==> src/rtl/prism_axi_pkg.sv <==
// Shared types and defaults for the AXI ID scheduler slice.
package prism_axi_pkg;

  typedef enum logic [0:0] {
    S_ARB   = 1'b0,
    S_GRANT = 1'b1
  } state_t;

  localparam int MAX_OUT_DEF = 4;

endpackage

==> src/rtl/prism_rr_arbiter.sv <==
// Combinational round-robin picker: first eligible index at or after ptr_i, wrapping.
module prism_rr_arbiter #(
  parameter int NREQ      = 4,
  parameter int REQ_WIDTH = $clog2(NREQ)
) (
  input  logic [NREQ-1:0]      eligible_i,
  input  logic [REQ_WIDTH-1:0] ptr_i,
  output logic [NREQ-1:0]      grant_o,
  output logic [REQ_WIDTH-1:0] idx_o,
  output logic                 any_o
);

  logic [REQ_WIDTH:0]   sum_s;
  logic [REQ_WIDTH-1:0] cand_s;

  // Scan candidates in rotated order and latch the first hit.
  always_comb begin
    grant_o = '0;
    idx_o   = '0;
    any_o   = 1'b0;
    sum_s   = '0;
    cand_s  = '0;
    for (int k = 0; k < NREQ; k++) begin
      sum_s = {1'b0, ptr_i} + (REQ_WIDTH+1)'(k);
      if (sum_s >= (REQ_WIDTH+1)'(NREQ)) begin
        sum_s = sum_s - (REQ_WIDTH+1)'(NREQ);
      end else begin
        sum_s = sum_s;
      end
      cand_s = sum_s[REQ_WIDTH-1:0];
      if (!any_o && eligible_i[cand_s]) begin
        any_o           = 1'b1;
        grant_o[cand_s] = 1'b1;
        idx_o           = cand_s;
      end else begin
        any_o = any_o;
      end
    end
  end

endmodule

==> src/rtl/prism_axi_id_scheduler.sv <==
// Shares one AXI ID pool among NREQ requesters: round-robin grants, owner
// tracking, response routing and ID return to the allocator.
module prism_axi_id_scheduler
  import prism_axi_pkg::*;
#(
  parameter int NREQ      = 4,
  parameter int NIDS      = 8,
  parameter int ID_WIDTH  = $clog2(NIDS),
  parameter int REQ_WIDTH = $clog2(NREQ),
  parameter int MAX_OUT   = MAX_OUT_DEF
) (
  input  logic                 clock,
  input  logic                 resetn,
  input  logic [NREQ-1:0]      req_valid,
  output logic [NREQ-1:0]      req_ready,
  output logic [ID_WIDTH-1:0]  req_id,
  input  logic                 alloc_valid,
  output logic                 alloc_ready,
  input  logic [ID_WIDTH-1:0]  alloc_id,
  output logic                 dealloc_valid,
  input  logic                 dealloc_ready,
  output logic [ID_WIDTH-1:0]  dealloc_id,
  input  logic                 rsp_valid,
  output logic                 rsp_ready,
  input  logic [ID_WIDTH-1:0]  rsp_id,
  input  logic                 rsp_last,
  output logic [REQ_WIDTH-1:0] rsp_owner,
  output logic [NREQ-1:0]      done_valid,
  output logic [ID_WIDTH-1:0]  done_id,
  output logic                 err
);

  localparam int CW = $clog2(MAX_OUT + 1);

  state_t               state_q, state_d;
  logic [REQ_WIDTH-1:0] win_q, win_d;
  logic [NREQ-1:0]      win_oh_q, win_oh_d;
  logic [REQ_WIDTH-1:0] ptr_q, ptr_d;
  logic [NIDS-1:0]      busy_q, busy_d;
  logic [REQ_WIDTH-1:0] owner_q [NIDS];
  logic [REQ_WIDTH-1:0] owner_d [NIDS];
  logic [CW-1:0]        cnt_q [NREQ];
  logic [CW-1:0]        cnt_d [NREQ];
  logic                 pend_q, pend_d;
  logic [ID_WIDTH-1:0]  pend_id_q, pend_id_d;
  logic [NREQ-1:0]      done_valid_q, done_valid_d;
  logic [ID_WIDTH-1:0]  done_id_q, done_id_d;
  logic                 err_q, err_d;

  logic [NREQ-1:0]      eligible_s;
  logic [NREQ-1:0]      arb_grant_s;
  logic [REQ_WIDTH-1:0] arb_idx_s;
  logic                 arb_any_s;
  logic                 grant_fire_s;
  logic                 dealloc_fire_s;
  logic                 rsp_fire_s;
  logic [REQ_WIDTH-1:0] free_owner_s;

  // A requester at its outstanding cap is simply invisible to the arbiter.
  always_comb begin
    eligible_s = '0;
    for (int i = 0; i < NREQ; i++) begin
      eligible_s[i] = req_valid[i] && (cnt_q[i] < CW'(MAX_OUT));
    end
  end

  prism_rr_arbiter #(
    .NREQ      (NREQ),
    .REQ_WIDTH (REQ_WIDTH)
  ) u_arb (
    .eligible_i (eligible_s),
    .ptr_i      (ptr_q),
    .grant_o    (arb_grant_s),
    .idx_o      (arb_idx_s),
    .any_o      (arb_any_s)
  );

  assign grant_fire_s   = (state_q == S_GRANT);
  assign dealloc_fire_s = pend_q && dealloc_ready;
  assign rsp_fire_s     = rsp_valid && !pend_q;
  assign free_owner_s   = owner_q[pend_id_q];

  // Arbitration FSM: pick a winner, then hold the grant for exactly one cycle.
  always_comb begin
    state_d  = state_q;
    win_d    = win_q;
    win_oh_d = win_oh_q;
    case (state_q)
      S_ARB: begin
        if (alloc_valid && arb_any_s) begin
          state_d  = S_GRANT;
          win_d    = arb_idx_s;
          win_oh_d = arb_grant_s;
        end else begin
          state_d = S_ARB;
        end
      end
      S_GRANT: state_d = S_ARB;
      default: state_d = S_ARB;
    endcase
  end

  always_comb begin
    req_ready = grant_fire_s ? win_oh_q : '0;
  end

  assign alloc_ready = grant_fire_s;
  assign req_id      = alloc_id;

  // Busy/owner tables and pointer; a free and a grant in one cycle both apply.
  always_comb begin
    busy_d  = busy_q;
    owner_d = owner_q;
    ptr_d   = ptr_q;
    if (dealloc_fire_s) begin
      busy_d[pend_id_q] = 1'b0;
    end else begin
      busy_d = busy_d;
    end
    if (grant_fire_s) begin
      busy_d[alloc_id]  = 1'b1;
      owner_d[alloc_id] = win_q;
      ptr_d = (win_q == REQ_WIDTH'(NREQ - 1)) ? '0 : win_q + REQ_WIDTH'(1);
    end else begin
      ptr_d = ptr_q;
    end
  end

  // Outstanding counters: grant and free to the same requester cancel.
  always_comb begin
    for (int i = 0; i < NREQ; i++) begin
      cnt_d[i] = cnt_q[i];
      if (grant_fire_s && (win_q == REQ_WIDTH'(i)) &&
          !(dealloc_fire_s && (free_owner_s == REQ_WIDTH'(i)))) begin
        cnt_d[i] = cnt_q[i] + CW'(1);
      end else if (dealloc_fire_s && (free_owner_s == REQ_WIDTH'(i)) &&
                   !(grant_fire_s && (win_q == REQ_WIDTH'(i)))) begin
        cnt_d[i] = cnt_q[i] - CW'(1);
      end else begin
        cnt_d[i] = cnt_q[i];
      end
    end
  end

  // Response capture, ID return handshake, done pulse and sticky error.
  always_comb begin
    pend_d       = pend_q;
    pend_id_d    = pend_id_q;
    done_valid_d = '0;
    done_id_d    = done_id_q;
    err_d        = err_q;
    if (rsp_fire_s && rsp_last) begin
      pend_d    = 1'b1;
      pend_id_d = rsp_id;
    end else if (dealloc_fire_s) begin
      pend_d                     = 1'b0;
      done_valid_d[free_owner_s] = 1'b1;
      done_id_d                  = pend_id_q;
    end else begin
      pend_d = pend_q;
    end
    if (rsp_fire_s && !busy_q[rsp_id]) begin
      err_d = 1'b1;
    end else begin
      err_d = err_q;
    end
  end

  assign rsp_ready     = !pend_q;
  assign dealloc_valid = pend_q;
  assign dealloc_id    = pend_id_q;
  assign rsp_owner     = owner_q[rsp_id];
  assign done_valid    = done_valid_q;
  assign done_id       = done_id_q;
  assign err           = err_q;

  // State registers.
  always_ff @(posedge clock or negedge resetn) begin
    if (!resetn) begin
      state_q      <= S_ARB;
      win_q        <= '0;
      win_oh_q     <= '0;
      ptr_q        <= '0;
      busy_q       <= '0;
      pend_q       <= 1'b0;
      pend_id_q    <= '0;
      done_valid_q <= '0;
      done_id_q    <= '0;
      err_q        <= 1'b0;
      for (int n = 0; n < NIDS; n++) owner_q[n] <= '0;
      for (int r = 0; r < NREQ; r++) cnt_q[r] <= '0;
    end else begin
      state_q      <= state_d;
      win_q        <= win_d;
      win_oh_q     <= win_oh_d;
      ptr_q        <= ptr_d;
      busy_q       <= busy_d;
      pend_q       <= pend_d;
      pend_id_q    <= pend_id_d;
      done_valid_q <= done_valid_d;
      done_id_q    <= done_id_d;
      err_q        <= err_d;
      owner_q      <= owner_d;
      cnt_q        <= cnt_d;
    end
  end

endmodule

==> config.mk <==
export PLATFORM = asap7
export DESIGN_NAME = prism_axi_id_scheduler
export DESIGN_NICKNAME = d
export VERILOG_FILES = /design/src/rtl/prism_axi_pkg.sv /design/src/rtl/prism_rr_arbiter.sv /design/src/rtl/prism_axi_id_scheduler.sv
export SDC_FILE = /design/constraint.sdc
export NUM_CORES = 1
export LEC_CHECK = 0
export BUFFER_PORTS_ARGS = -buffer_cell BUFx2_ASAP7_75t_R
export CAP_MARGIN = 40
export CORE_MARGIN = 1
export CORE_UTILIZATION = 40
export CORNER = BC
export DETAILED_ROUTE_END_ITERATION = 10
export GPL_ROUTABILITY_DRIVEN = 0
export PLACE_DENSITY = 0.67
export RECOVER_POWER = 100
export REMOVE_ABC_BUFFERS = 1
export SLEW_MARGIN = 20
export SYNTH_ARGS = -nofsm -noshare
export SYNTH_HDL_FRONTEND = slang
export SYNTH_HIERARCHICAL = 1
export SYNTH_MINIMUM_KEEP_SIZE = 0
export SYNTH_SLANG_ARGS = --single-unit
==> constraint.sdc <==
# times in ps, capacitances in fF
create_clock -name clock -period 265 [get_ports clock]
set_input_delay 53 -clock clock [delete_from_list [all_inputs] [get_ports clock]]
set_output_delay 53 -clock clock [all_outputs]
set_load 2 [all_outputs]
==> run summary, run 1 <==
Mapped Avg Cell Area -> 0.133 um^2
Critical Path Start Type -> register
Peak VDD IR -> 6800 uV
DRT iter0 DRCs -> 128
Via-to-Cell Ratio -> 6.80
Layout Area Growth over Synthesis -> 17.6%
Gr usage total -> 7.64%
RSZ-0062 raised after global routing -> true
Vias -> 4318
TritonCTS buffer count -> 9
Worst skew pair latency -> 46 ps
Fmax -> 3.77 GHz
Longest Clk Path Bufs -> 2
# setup viols final -> 2
Power Dens Cells -> 27800 mW/mm^2
Share of post-route cells with drive strength above 1 -> 32.4%
Yosys cell types -> 44
# diodes -> 0
Multi-input combinational cell area -> 29.7 um^2
# fillers -> 751
Hold crit path type -> in -> async
Initial Utilization -> 41.3%
# IOs -> 39
Min Hold Slack -> 24.3 ps
Critical path fanouts, max -> 8
Area of the core -> 138 um^2
Largest family of logic cells by synthesized area -> simple AND/OR/NAND/NOR gates
Post-route insts no fill -> 635
Total Wirelength -> 1.18 mm
Setup ws final -> -0.100 ps
Pin count of the biggest net entering global routing -> 34
Worst Setup Path Type -> reg -> reg
Run status -> finished, violations left
XOR/XNOR share of the synthesized area -> 1.15%
Required @ worst endpoint -> 296 ps
Seq/Total Area, Yosys -> 38.0%
Area share of fa/ha/maj cells after synthesis -> 0.717%
Placed Instances -> 615
Failing checks -> negative setup slack
Layout Utilization -> 48.6%
Final Max Tran Viols -> 0
Mapped Cells -> 429
Flop2flop setup slack -> -0.1 ps
Simple-gate portion of the synthesized area -> 25.3%
Reg clk slew, reported paths -> 14 ps
Clk_skew -> 2.69 ps
Pleak -> 0.0342 uW
Compound-Gate Fraction of Synth Area -> 25.2%
Setup WS pre-CTS -> 0.236 ps
Final hold violations -> 0
Final Critical Period -> 265 ps
RR Endpoint -> cnt_q[10]$_DFFE_PN0P_
Synth Cell Area -> 56.9 um^2
DRT M2 WL -> 472 um
Global-route wire length before repair -> 1.90 mm
Vias in the first global route -> 4003
Post-DRT Antenna Nets -> 0
Final period util -> 100%
Synth Warn # -> 33
Register area -> 21.6 um^2
Yosys reg bits -> 57
Slew @ Worst Pin -> 116 ps
Slew HR -> 63.8%
DP HPWL -> 888 um
Drt drc -> 0
Drt pass-1 iters -> 3
Crit end category -> register
WL per Instance -> 1.86 um
Crit path DAT -> 297 ps
Clk sinks -> 57
M4 WL -> 85 um
Worst R2R Path Depth -> 10
Remaining Overflow, GRT -> 0
Nets -> 562
Horiz. Die Dim -> 13.9 um
Worst reg2reg startpoint -> dealloc_id[0]$_DFFE_PN0P_
DR WL M3 -> 596 um
CTS root buffer -> BUFx4
Max Cap Viol -> 0
Row count -> 43
Die area -> 194 um^2
Height of the die -> 13.9 um
H-tree depth -> 3
TritonCTS clock tree -> done
Port-buffer cells -> 38
[routing by layer]
metal	GRT usage (%)	vias up	share of wire [%]
M1	-	1645	-
M2	17.3	2421	40
M7	0	-	0
M6	0	0	0
M5	2.25	0	2.4
M4	2.15	28	7.2
M3	15.6	224	50
[cell families (layout without fill, tap and decap cells)]
group | after synthesis | count (layout)
AND/OR/NAND/NOR | 151 | 151
AO/OA/AOI/OAI | 129 | 129
buffers and inverters | 85 | 149
flip-flops | 57 | 57
XOR/XNOR | 4 | 4
adder cells (fa/ha/maj) | 2 | 2
other | 1 | 57
[cell type report]
class	count	area share, %
Tie cell	57	3.72
Sequential cell	57	32.3
Inverter	58	4.11
Tap cell	86	3.74
Multi-Input combinational cell	286	44.4
Timing Repair Buffer	75	9.01
Clock buffer	15	2.66
Clock inverter	1	0.109
[worst max path at each step]
stage / end / cells after the start / slack, ps / from
finish: cnt_q[10]$_DFFE_PN0P_ / 10 / -0.1 / dealloc_id[0]$_DFFE_PN0P_
detailed placement: cnt_q[10]$_DFFE_PN0P_ / 10 / 0.2 / dealloc_id[0]$_DFFE_PN0P_
global placement: cnt_q[10]$_DFFE_PN0P_ / 10 / 3 / dealloc_id[0]$_DFFE_PN0P_
global route: cnt_q[10]$_DFFE_PN0P_ / 10 / -8 / dealloc_id[0]$_DFFE_PN0P_
CTS: cnt_q[10]$_DFFE_PN0P_ / 10 / 0.1 / dealloc_id[0]$_DFFE_PN0P_
floorplan: cnt_q[10]$_DFFE_PN0P_ / 8 / -60 / dealloc_id[0]$_DFFE_PN0P_
[power breakdown]
group | switching, uW | internal (uW) | total [uW] | leakage [uW]
logic | 483 | 487 | 970 | 0.0260
clock network | 120 | 164 | 284 | 0.00147
registers | 119 | 492 | 610 | 0.00671
total | 722 | 1140 | 1860 | 0.0342
[registers in the layout, summed over array words and instances (netlist names), 2 cells and up]
register	count
done_id	3
ptr_q	2
win_oh_q	4
done_valid	4
cnt_q	12
busy_q	8
dealloc_id	3
owner_q	16
win_q	2
[worst max-delay path: stages (launching register included)]
cell and delay [ps]:
DFFASRHQNx1 46, BUFx6f 19, NAND2x1 7, OA211x2 26
OR3x1 28, NAND2x2 14, AO21x2 19, FAx1 42
NAND2x1 13, AO22x1 17, AND3x2 19
[stage by stage]
| stage | TNS (ps) | total power (uW) | area, um^2 |
|---|---|---|---|
| floorplan | -206 | 1350 | 56.6 |
| global placement | 0 | 1560 | 65.0 |
| detailed placement | 0 | 1580 | 65.0 |
| CTS | 0 | 1870 | 67.1 |
| global route | -14.3 | 1930 | 67.0 |
| finish | -0.198 | 1860 | 67.0 |
[cell usage in the layout, fill, tap and decap left out, drive strengths merged, types with 17 or more instances in the layout]
| cell | netlist | final |
|---|---|---|
| OR4 | 19 | 19 |
| NAND2 | 49 | 49 |
| AO21 | 43 | 43 |
| BUF | 27 | 90 |
| OA21 | 25 | 25 |
| INV | 58 | 59 |
| NOR2 | 18 | 18 |
| AND3 | 20 | 20 |
| AND2 | 17 | 17 |
| DFFASRHQN | 57 | 57 |
| TIEHI | 1 | 57 |
| OA211 | 18 | 18 |
[cells in the mapped netlist, drive strengths merged]
master | instances | share of area [%]
AND3 | 20 | 3.2
AND4 | 8 | 1.5
AO21 | 43 | 6.6
OR4 | 19 | 3.4
XOR2 | 2 | 0.59
AOI22 | 2 | 0.51
NOR2 | 18 | 2.8
NAND2 | 49 | 7.6
OA211 | 18 | 3.7
OA21 | 25 | 4.5
OAI21 | 12 | 2.5
OA31 | 1 | 0.38
OAI22 | 1 | 0.26
AO211 | 2 | 0.82
OR5 | 1 | 0.20
OA22 | 4 | 1.0
TIEHI | 1 | 0.077
BUF | 27 | 4.8
NAND3 | 3 | 1.1
OR2 | 2 | 0.31
FA | 2 | 0.72
OR3 | 13 | 2.0
AOI21 | 7 | 1.4
XNOR2 | 2 | 0.56
INV | 58 | 4.8
AND5 | 1 | 0.20
DFFASRHQN | 57 | 38
AND2 | 17 | 3.0
AO221 | 8 | 2.1
AO22 | 6 | 1.4
[what timing repair did]
| item | in CTS | in global routing |
|---|---|---|
| hold buffers | 0 | 0 |
| setup buffers | 2 | 1 |
| setup endpoints to repair | 2 | 3 |
| gates resized for setup | 0 | 2 |
| gates cloned | 1 | 0 |
| pin swaps | 9 | 2 |
Note: power is estimated with default switching activity, not from simulation.
==> run 2: changes to the inputs <==
--- a/config.mk
+++ b/config.mk
@@ -7,14 +7,12 @@
 export LEC_CHECK = 0
 export BUFFER_PORTS_ARGS = -buffer_cell BUFx2_ASAP7_75t_R
 export CAP_MARGIN = 40
-export CORE_MARGIN = 1
 export CORE_UTILIZATION = 40
 export CORNER = BC
 export DETAILED_ROUTE_END_ITERATION = 10
 export GPL_ROUTABILITY_DRIVEN = 0
 export PLACE_DENSITY = 0.67
 export RECOVER_POWER = 100
-export REMOVE_ABC_BUFFERS = 1
 export SLEW_MARGIN = 20
 export SYNTH_ARGS = -nofsm -noshare
 export SYNTH_HDL_FRONTEND = slang
==> run 2 against run 1 <==
The flow still finishes with violations (negative setup slack). Design area decreased by 1.2%. Flip-flop and latch count unchanged. Total power decreased by 2.0%. Critical path type unchanged. Core utilization fell by 0.58 points.
==> run summary, run 2 (synthesis results as in run 1) <==
Gr usage total -> 7.64%
CP Cell Sequence -> BUFx6f > NAND2x1 > OA211x2 > OR3x1 > NAND2x2 > AO21x1 > FAx1 > BUFx3 > NAND2x1 > AO21x1 > AND4x1
Longest Clk Path Bufs -> 2
Total power -> 1830 uW
Final Max Tran Viols -> 0
Pleak -> 0.0335 uW
Row count -> 43
Height of the die -> 13.9 um
Final Critical Period -> 268 ps
Max stage delay on crit path -> 43 ps
Area of the core -> 138 um^2
Horiz. Die Dim -> 13.9 um
Port-buffer cells -> 38
Vias in the first global route -> 3935
Min Hold Slack -> 21.8 ps
Final hold violations -> 0
# setup viols final -> 2
Remaining Overflow, GRT -> 0
DRT iter0 DRCs -> 131
Crit path DAT -> 301 ps
Setup ws final -> -3.19 ps
TritonCTS clock tree -> done
Power Dens Cells -> 27600 mW/mm^2
H-tree depth -> 3
Setup WS pre-CTS -> 2.85 ps
Reg clk slew, reported paths -> 18 ps
Post-CTS Resized -> 0
Total Wirelength -> 1.18 mm
# fillers -> 700
DP HPWL -> 879 um
Initial Utilization -> 41.3%
Run status -> finished, violations left
RR Endpoint -> cnt_q[4]$_DFFE_PN0P_
Clk sinks -> 57
WL per Instance -> 1.87 um
Slew @ Worst Pin -> 102 ps
Critical Path Start Type -> register
Flop2flop setup slack -> -3 ps
Worst Setup Path Type -> reg -> reg
Worst skew pair latency -> 47 ps
Crit end category -> register
Layout Area Growth over Synthesis -> 16.2%
Final period util -> 101%
Worst R2R Path Depth -> 11
Drt drc -> 0
Die area -> 194 um^2
Fmax -> 3.73 GHz
Post-route insts no fill -> 627
Worst reg2reg startpoint -> dealloc_id[0]$_DFFE_PN0P_
Max reg flops -> 16
# diodes -> 0
Peak VDD IR -> 6320 uV
# IOs -> 39
Critical path fanouts, max -> 14
CTS root buffer -> BUFx4
Placed Instances -> 609
Most flops, register -> owner_q
Post-DRT Antenna Nets -> 0
Max Cap Viol -> 0
RSZ-0062 raised after global routing -> true
Failing checks -> negative setup slack
Clk_skew -> 3.17 ps
TritonCTS buffer count -> 9
Most frequent cells in the layout -> DFFASRHQNx1, TIEHIx1, INVx1
Share of post-route cells with drive strength above 1 -> 31.2%
Setup total negative slack -> -4.57 ps
Drt pass-1 iters -> 2
Slew HR -> 68.2%
Via-to-Cell Ratio -> 6.83
Slowest-stage cell, CP -> DFFASRHQNx1
Biggest regs -> owner_q: 16 flops, cnt_q: 12 flops, busy_q: 8 flops
Hold crit path type -> in -> async
Global-route wire length before repair -> 1.89 mm
Nets -> 554
Vias -> 4284
Pin count of the biggest net entering global routing -> 31
Required @ worst endpoint -> 298 ps
-- run 2: cell types whose count changed in the layout (fill, tap and decap cells not counted) --
cell | previous run | this run
BUFx12 | 2 | 0
BUFx3 | 29 | 22
INVx4 | 0 | 1
INVx3 | 1 | 3
BUFx8 | 1 | 3
AO21x1 | 42 | 43
AO21x2 | 1 | 0
BUFx2 | 47 | 43
-- run 2: area by class of cell --
cell class / instances / area, um^2 / area share (%)
clock buffers: 12 / 1.44 / 2.18
clock inverters: 4 / 0.306 / 0.463
inverters: 58 / 2.76 / 4.16
multi-input cells: 286 / 29.7 / 44.9
flip-flops and latches: 57 / 21.6 / 32.7
well taps: 86 / 2.51 / 3.79
tie cells: 57 / 2.49 / 3.77
repair buffers: 67 / 5.35 / 8.09
-- run 2: worst max-delay path: cells and delay by family, from the launching register on --
family	cells	cell delay, ps
and+or+nand+nor	5	77
AOI/OAI and AO/OA	3	60
DFF	1	43
buffers and inverters	2	38
adders and majority gates	1	33
-- run 2: worst max path at each step --
stage,startpoint,cells past startpoint,end,slack (ps)
after floorplan,dealloc_id[0]$_DFFE_PN0P_,12,cnt_q[4]$_DFFE_PN0P_,-23
after global placement,dealloc_id[0]$_DFFE_PN0P_,10,cnt_q[10]$_DFFE_PN0P_,6
after detailed placement,dealloc_id[1]$_DFFE_PN0P_,10,cnt_q[4]$_DFFE_PN0P_,3
after CTS,dealloc_id[0]$_DFFE_PN0P_,10,cnt_q[4]$_DFFE_PN0P_,-0.1
after global routing,dealloc_id[0]$_DFFE_PN0P_,10,cnt_q[10]$_DFFE_PN0P_,-9
final,dealloc_id[0]$_DFFE_PN0P_,11,cnt_q[4]$_DFFE_PN0P_,-3
-- run 2: power by group --
part / internal (uW) / total [uW] / switching (uW)
Combinational: 467 / 939 / 473
Clock: 139 / 273 / 134
Sequential: 491 / 614 / 123
-- run 2: through the flow --
step                area, um^2  util, %
finish                    66.2     48.0
CTS                       66.2     48.0
floorplan                 59.4        -
detailed placement        64.4     46.7
global route              66.2     48.0
global placement          64.4     46.7
-- run 2: repair_timing --
item / in CTS / in global routing
setup endpoints to repair: 1 / 3
hold buffers: 0 / 0
setup buffers: 0 / 2
cloned: 0 / 0
pin swaps: 2 / 1
-- run 2: layer usage --
metal | vias up | GRT usage (%) | routed length, um
M7 | - | 0 | 0
M6 | 0 | 0 | 0
M5 | 0 | 2.53 | 29
M4 | 23 | 2.13 | 89
M3 | 215 | 15.0 | 588
M2 | 2417 | 17.8 | 468
M1 | 1629 | - | -
==> run 3: changes to the inputs <==
==> constraint.sdc (replaced) <==
# times in ps, capacitances in fF
create_clock -name clock -period 265 [get_ports clock]
set_input_delay 39.75 -clock clock [delete_from_list [all_inputs] [get_ports clock]]
set_output_delay 39.75 -clock clock [all_outputs]
set_load 2 [all_outputs]
==> run 3 against run 2 <==
The run still ends with negative setup slack unresolved. First-iteration DRC count down 9.2%. Fmax decreased by 1.1%. Global-route usage is 0.071 points lower. Clock skew down 0.48 ps. Worst setup slack got worse by 2.9 ps. Non-clock buffer count stayed put. Clock power up 8.4%. Total power up 1.3%. Cell count is 0.32% lower. Highest routed layer unchanged. Wire length fell by 0.34%. Sequential share of layout area about the same.
==> run summary, run 3 (synthesis results as in run 1) <==
Initial Utilization -> 41.3%
Gr usage total -> 7.57%
Worst skew pair latency -> 46 ps
Final Max Tran Viols -> 0
Share of post-route cells with drive strength above 1 -> 31.0%
Critical Path Start Type -> register
Vias in the first global route -> 3905
Global-route wire length before repair -> 1.88 mm
Crit end category -> register
Final hold violations -> 0
Placed inst area -> 64.5 um^2
# IOs -> 39
Slew @ Worst Pin -> 136 ps
Layout Area Growth over Synthesis -> 16.4%
Clk sinks -> 57
Die area -> 194 um^2
# diodes -> 0
# setup viols final -> 2
Max reg flops -> 16
TritonCTS clock tree -> done
TritonCTS buffer count -> 9
Crit path DAT -> 303 ps
Max Cap Viol -> 0
Biggest regs -> owner_q: 16 flops, cnt_q: 12 flops, busy_q: 8 flops
Run status -> finished, violations left
Final Critical Period -> 271 ps
Row count -> 43
WL per Instance -> 1.87 um
Final period util -> 102%
Via-to-Cell Ratio -> 6.76
Hold crit path type -> in -> async
Longest Clk Path Bufs -> 2
Reg clk slew, reported paths -> 15 ps
Port-buffer cells -> 38
Failing checks -> negative setup slack
Total Wirelength -> 1.17 mm
Drt pass-1 iters -> 4
Drt drc -> 0
DRT iter0 DRCs -> 119
Power Dens Cells -> 27900 mW/mm^2
Worst Setup Path Type -> reg -> reg
Setup ws final -> -6.04 ps
Height of the die -> 13.9 um
H-tree depth -> 3
Vias -> 4225
Critical path fanouts, max -> 10
Pin count of the biggest net entering global routing -> 42
Post-DRT Antenna Nets -> 0
Peak VDD IR -> 6820 uV
DP HPWL -> 866 um
RSZ-0062 raised after global routing -> true
Area of the core -> 138 um^2
CTS root buffer -> BUFx4
Fmax -> 3.69 GHz
Remaining Overflow, GRT -> 0
Nets -> 554
Most flops, register -> owner_q
Pleak -> 0.0337 uW
Horiz. Die Dim -> 13.9 um
Min Hold Slack -> 10.3 ps
Clk_skew -> 2.69 ps
Slew HR -> 57.5%
Layout Utilization -> 48.0%
Required @ worst endpoint -> 297 ps
# fillers -> 746
Most frequent cells in the layout -> DFFASRHQNx1, TIEHIx1, INVx1
Final Cell Area -> 66.3 um^2
-- run 3: cell types whose count changed in the layout (fill, tap and decap cells not counted) --
cell	previous run	this run
BUFx8	3	1
BUFx2	43	45
BUFx3	22	20
INVx3	3	1
INVx4	1	0
BUFx12	0	3
-- run 3: path summary, 6_finish.rpt --
| kind | start | to | slack, ps | depth (start not counted) |
|---|---|---|---|---|
| hold / removal | resetn | dealloc_id[2]$_DFFE_PN0P_ | 10 | 2 |
| min in group clock | rsp_id[2] | dealloc_id[2]$_DFFE_PN0P_ | 14 | 2 |
| hold reg to reg | busy_q[4]$_DFF_PN0_ | busy_q[4]$_DFF_PN0_ | 38 | 1 |
| setup / recovery | dealloc_id[0]$_DFFE_PN0P_ | cnt_q[10]$_DFFE_PN0P_ | -6 | 10 |
| max in group asynchronous | resetn | cnt_q[0]$_DFFE_PN0P_ | 167 | 3 |
| setup reg to reg | dealloc_id[0]$_DFFE_PN0P_ | cnt_q[10]$_DFFE_PN0P_ | -6 | 10 |
-- run 3: area by class of cell --
cell class	instances	area, um^2	share of cell area [%]
clock buffers	13	1.79	2.71
tie cells	57	2.49	3.76
inverters	58	2.76	4.16
well taps	86	2.51	3.79
repair buffers	67	5.32	8.03
clock inverters	1	0.0729	0.110
multi-input cells	286	29.7	44.8
flip-flops and latches	57	21.6	32.6
-- run 3: per-stage QoR --
stage / TNS, ps / power (uW) / worst slack (ps) / std cells
finish: -10.7 / 1850 / -6.04 / 625
global route: -29.7 / 1920 / -15.9 / 625
CTS: -11.6 / 1850 / -6.31 / 624
detailed placement: -7.57 / 1550 / -4.18 / 608
global placement: 0 / 1540 / 1.60 / 607
floorplan: -69.6 / 1420 / -22.7 / 485
-- run 3: where the power goes --
part | leakage [uW] | switching [uW] | total, uW | internal [uW]
clock | 0.00157 | 121 | 296 | 175
combinational | 0.0254 | 471 | 940 | 469
sequential | 0.00671 | 124 | 615 | 492
-- run 3: routing by layer --
layer | wire length, um | track usage, %
M7 | 0 | 0
M6 | 0 | 0
M5 | 27 | 2.40
M4 | 94 | 2.15
M3 | 579 | 14.9
M2 | 469 | 17.6
-- run 3: timing repair --
action,in CTS,in global routing
gates resized for setup,1,0
endpoints found under the setup margin,3,3
gates cloned,1,0
pin swaps,2,1
hold buffers,0,0
setup buffers,1,1
-- run 3: critical path: stages (launching register included) --
cell and delay, ps:
DFFASRHQNx1 47, BUFx6f 20, NAND2x1 7, OA211x2 25, OR3x1 28, NAND2x2 15, AO21x1 19, FAx1 44
NAND2x1 13, AO22x1 17, AND3x2 19
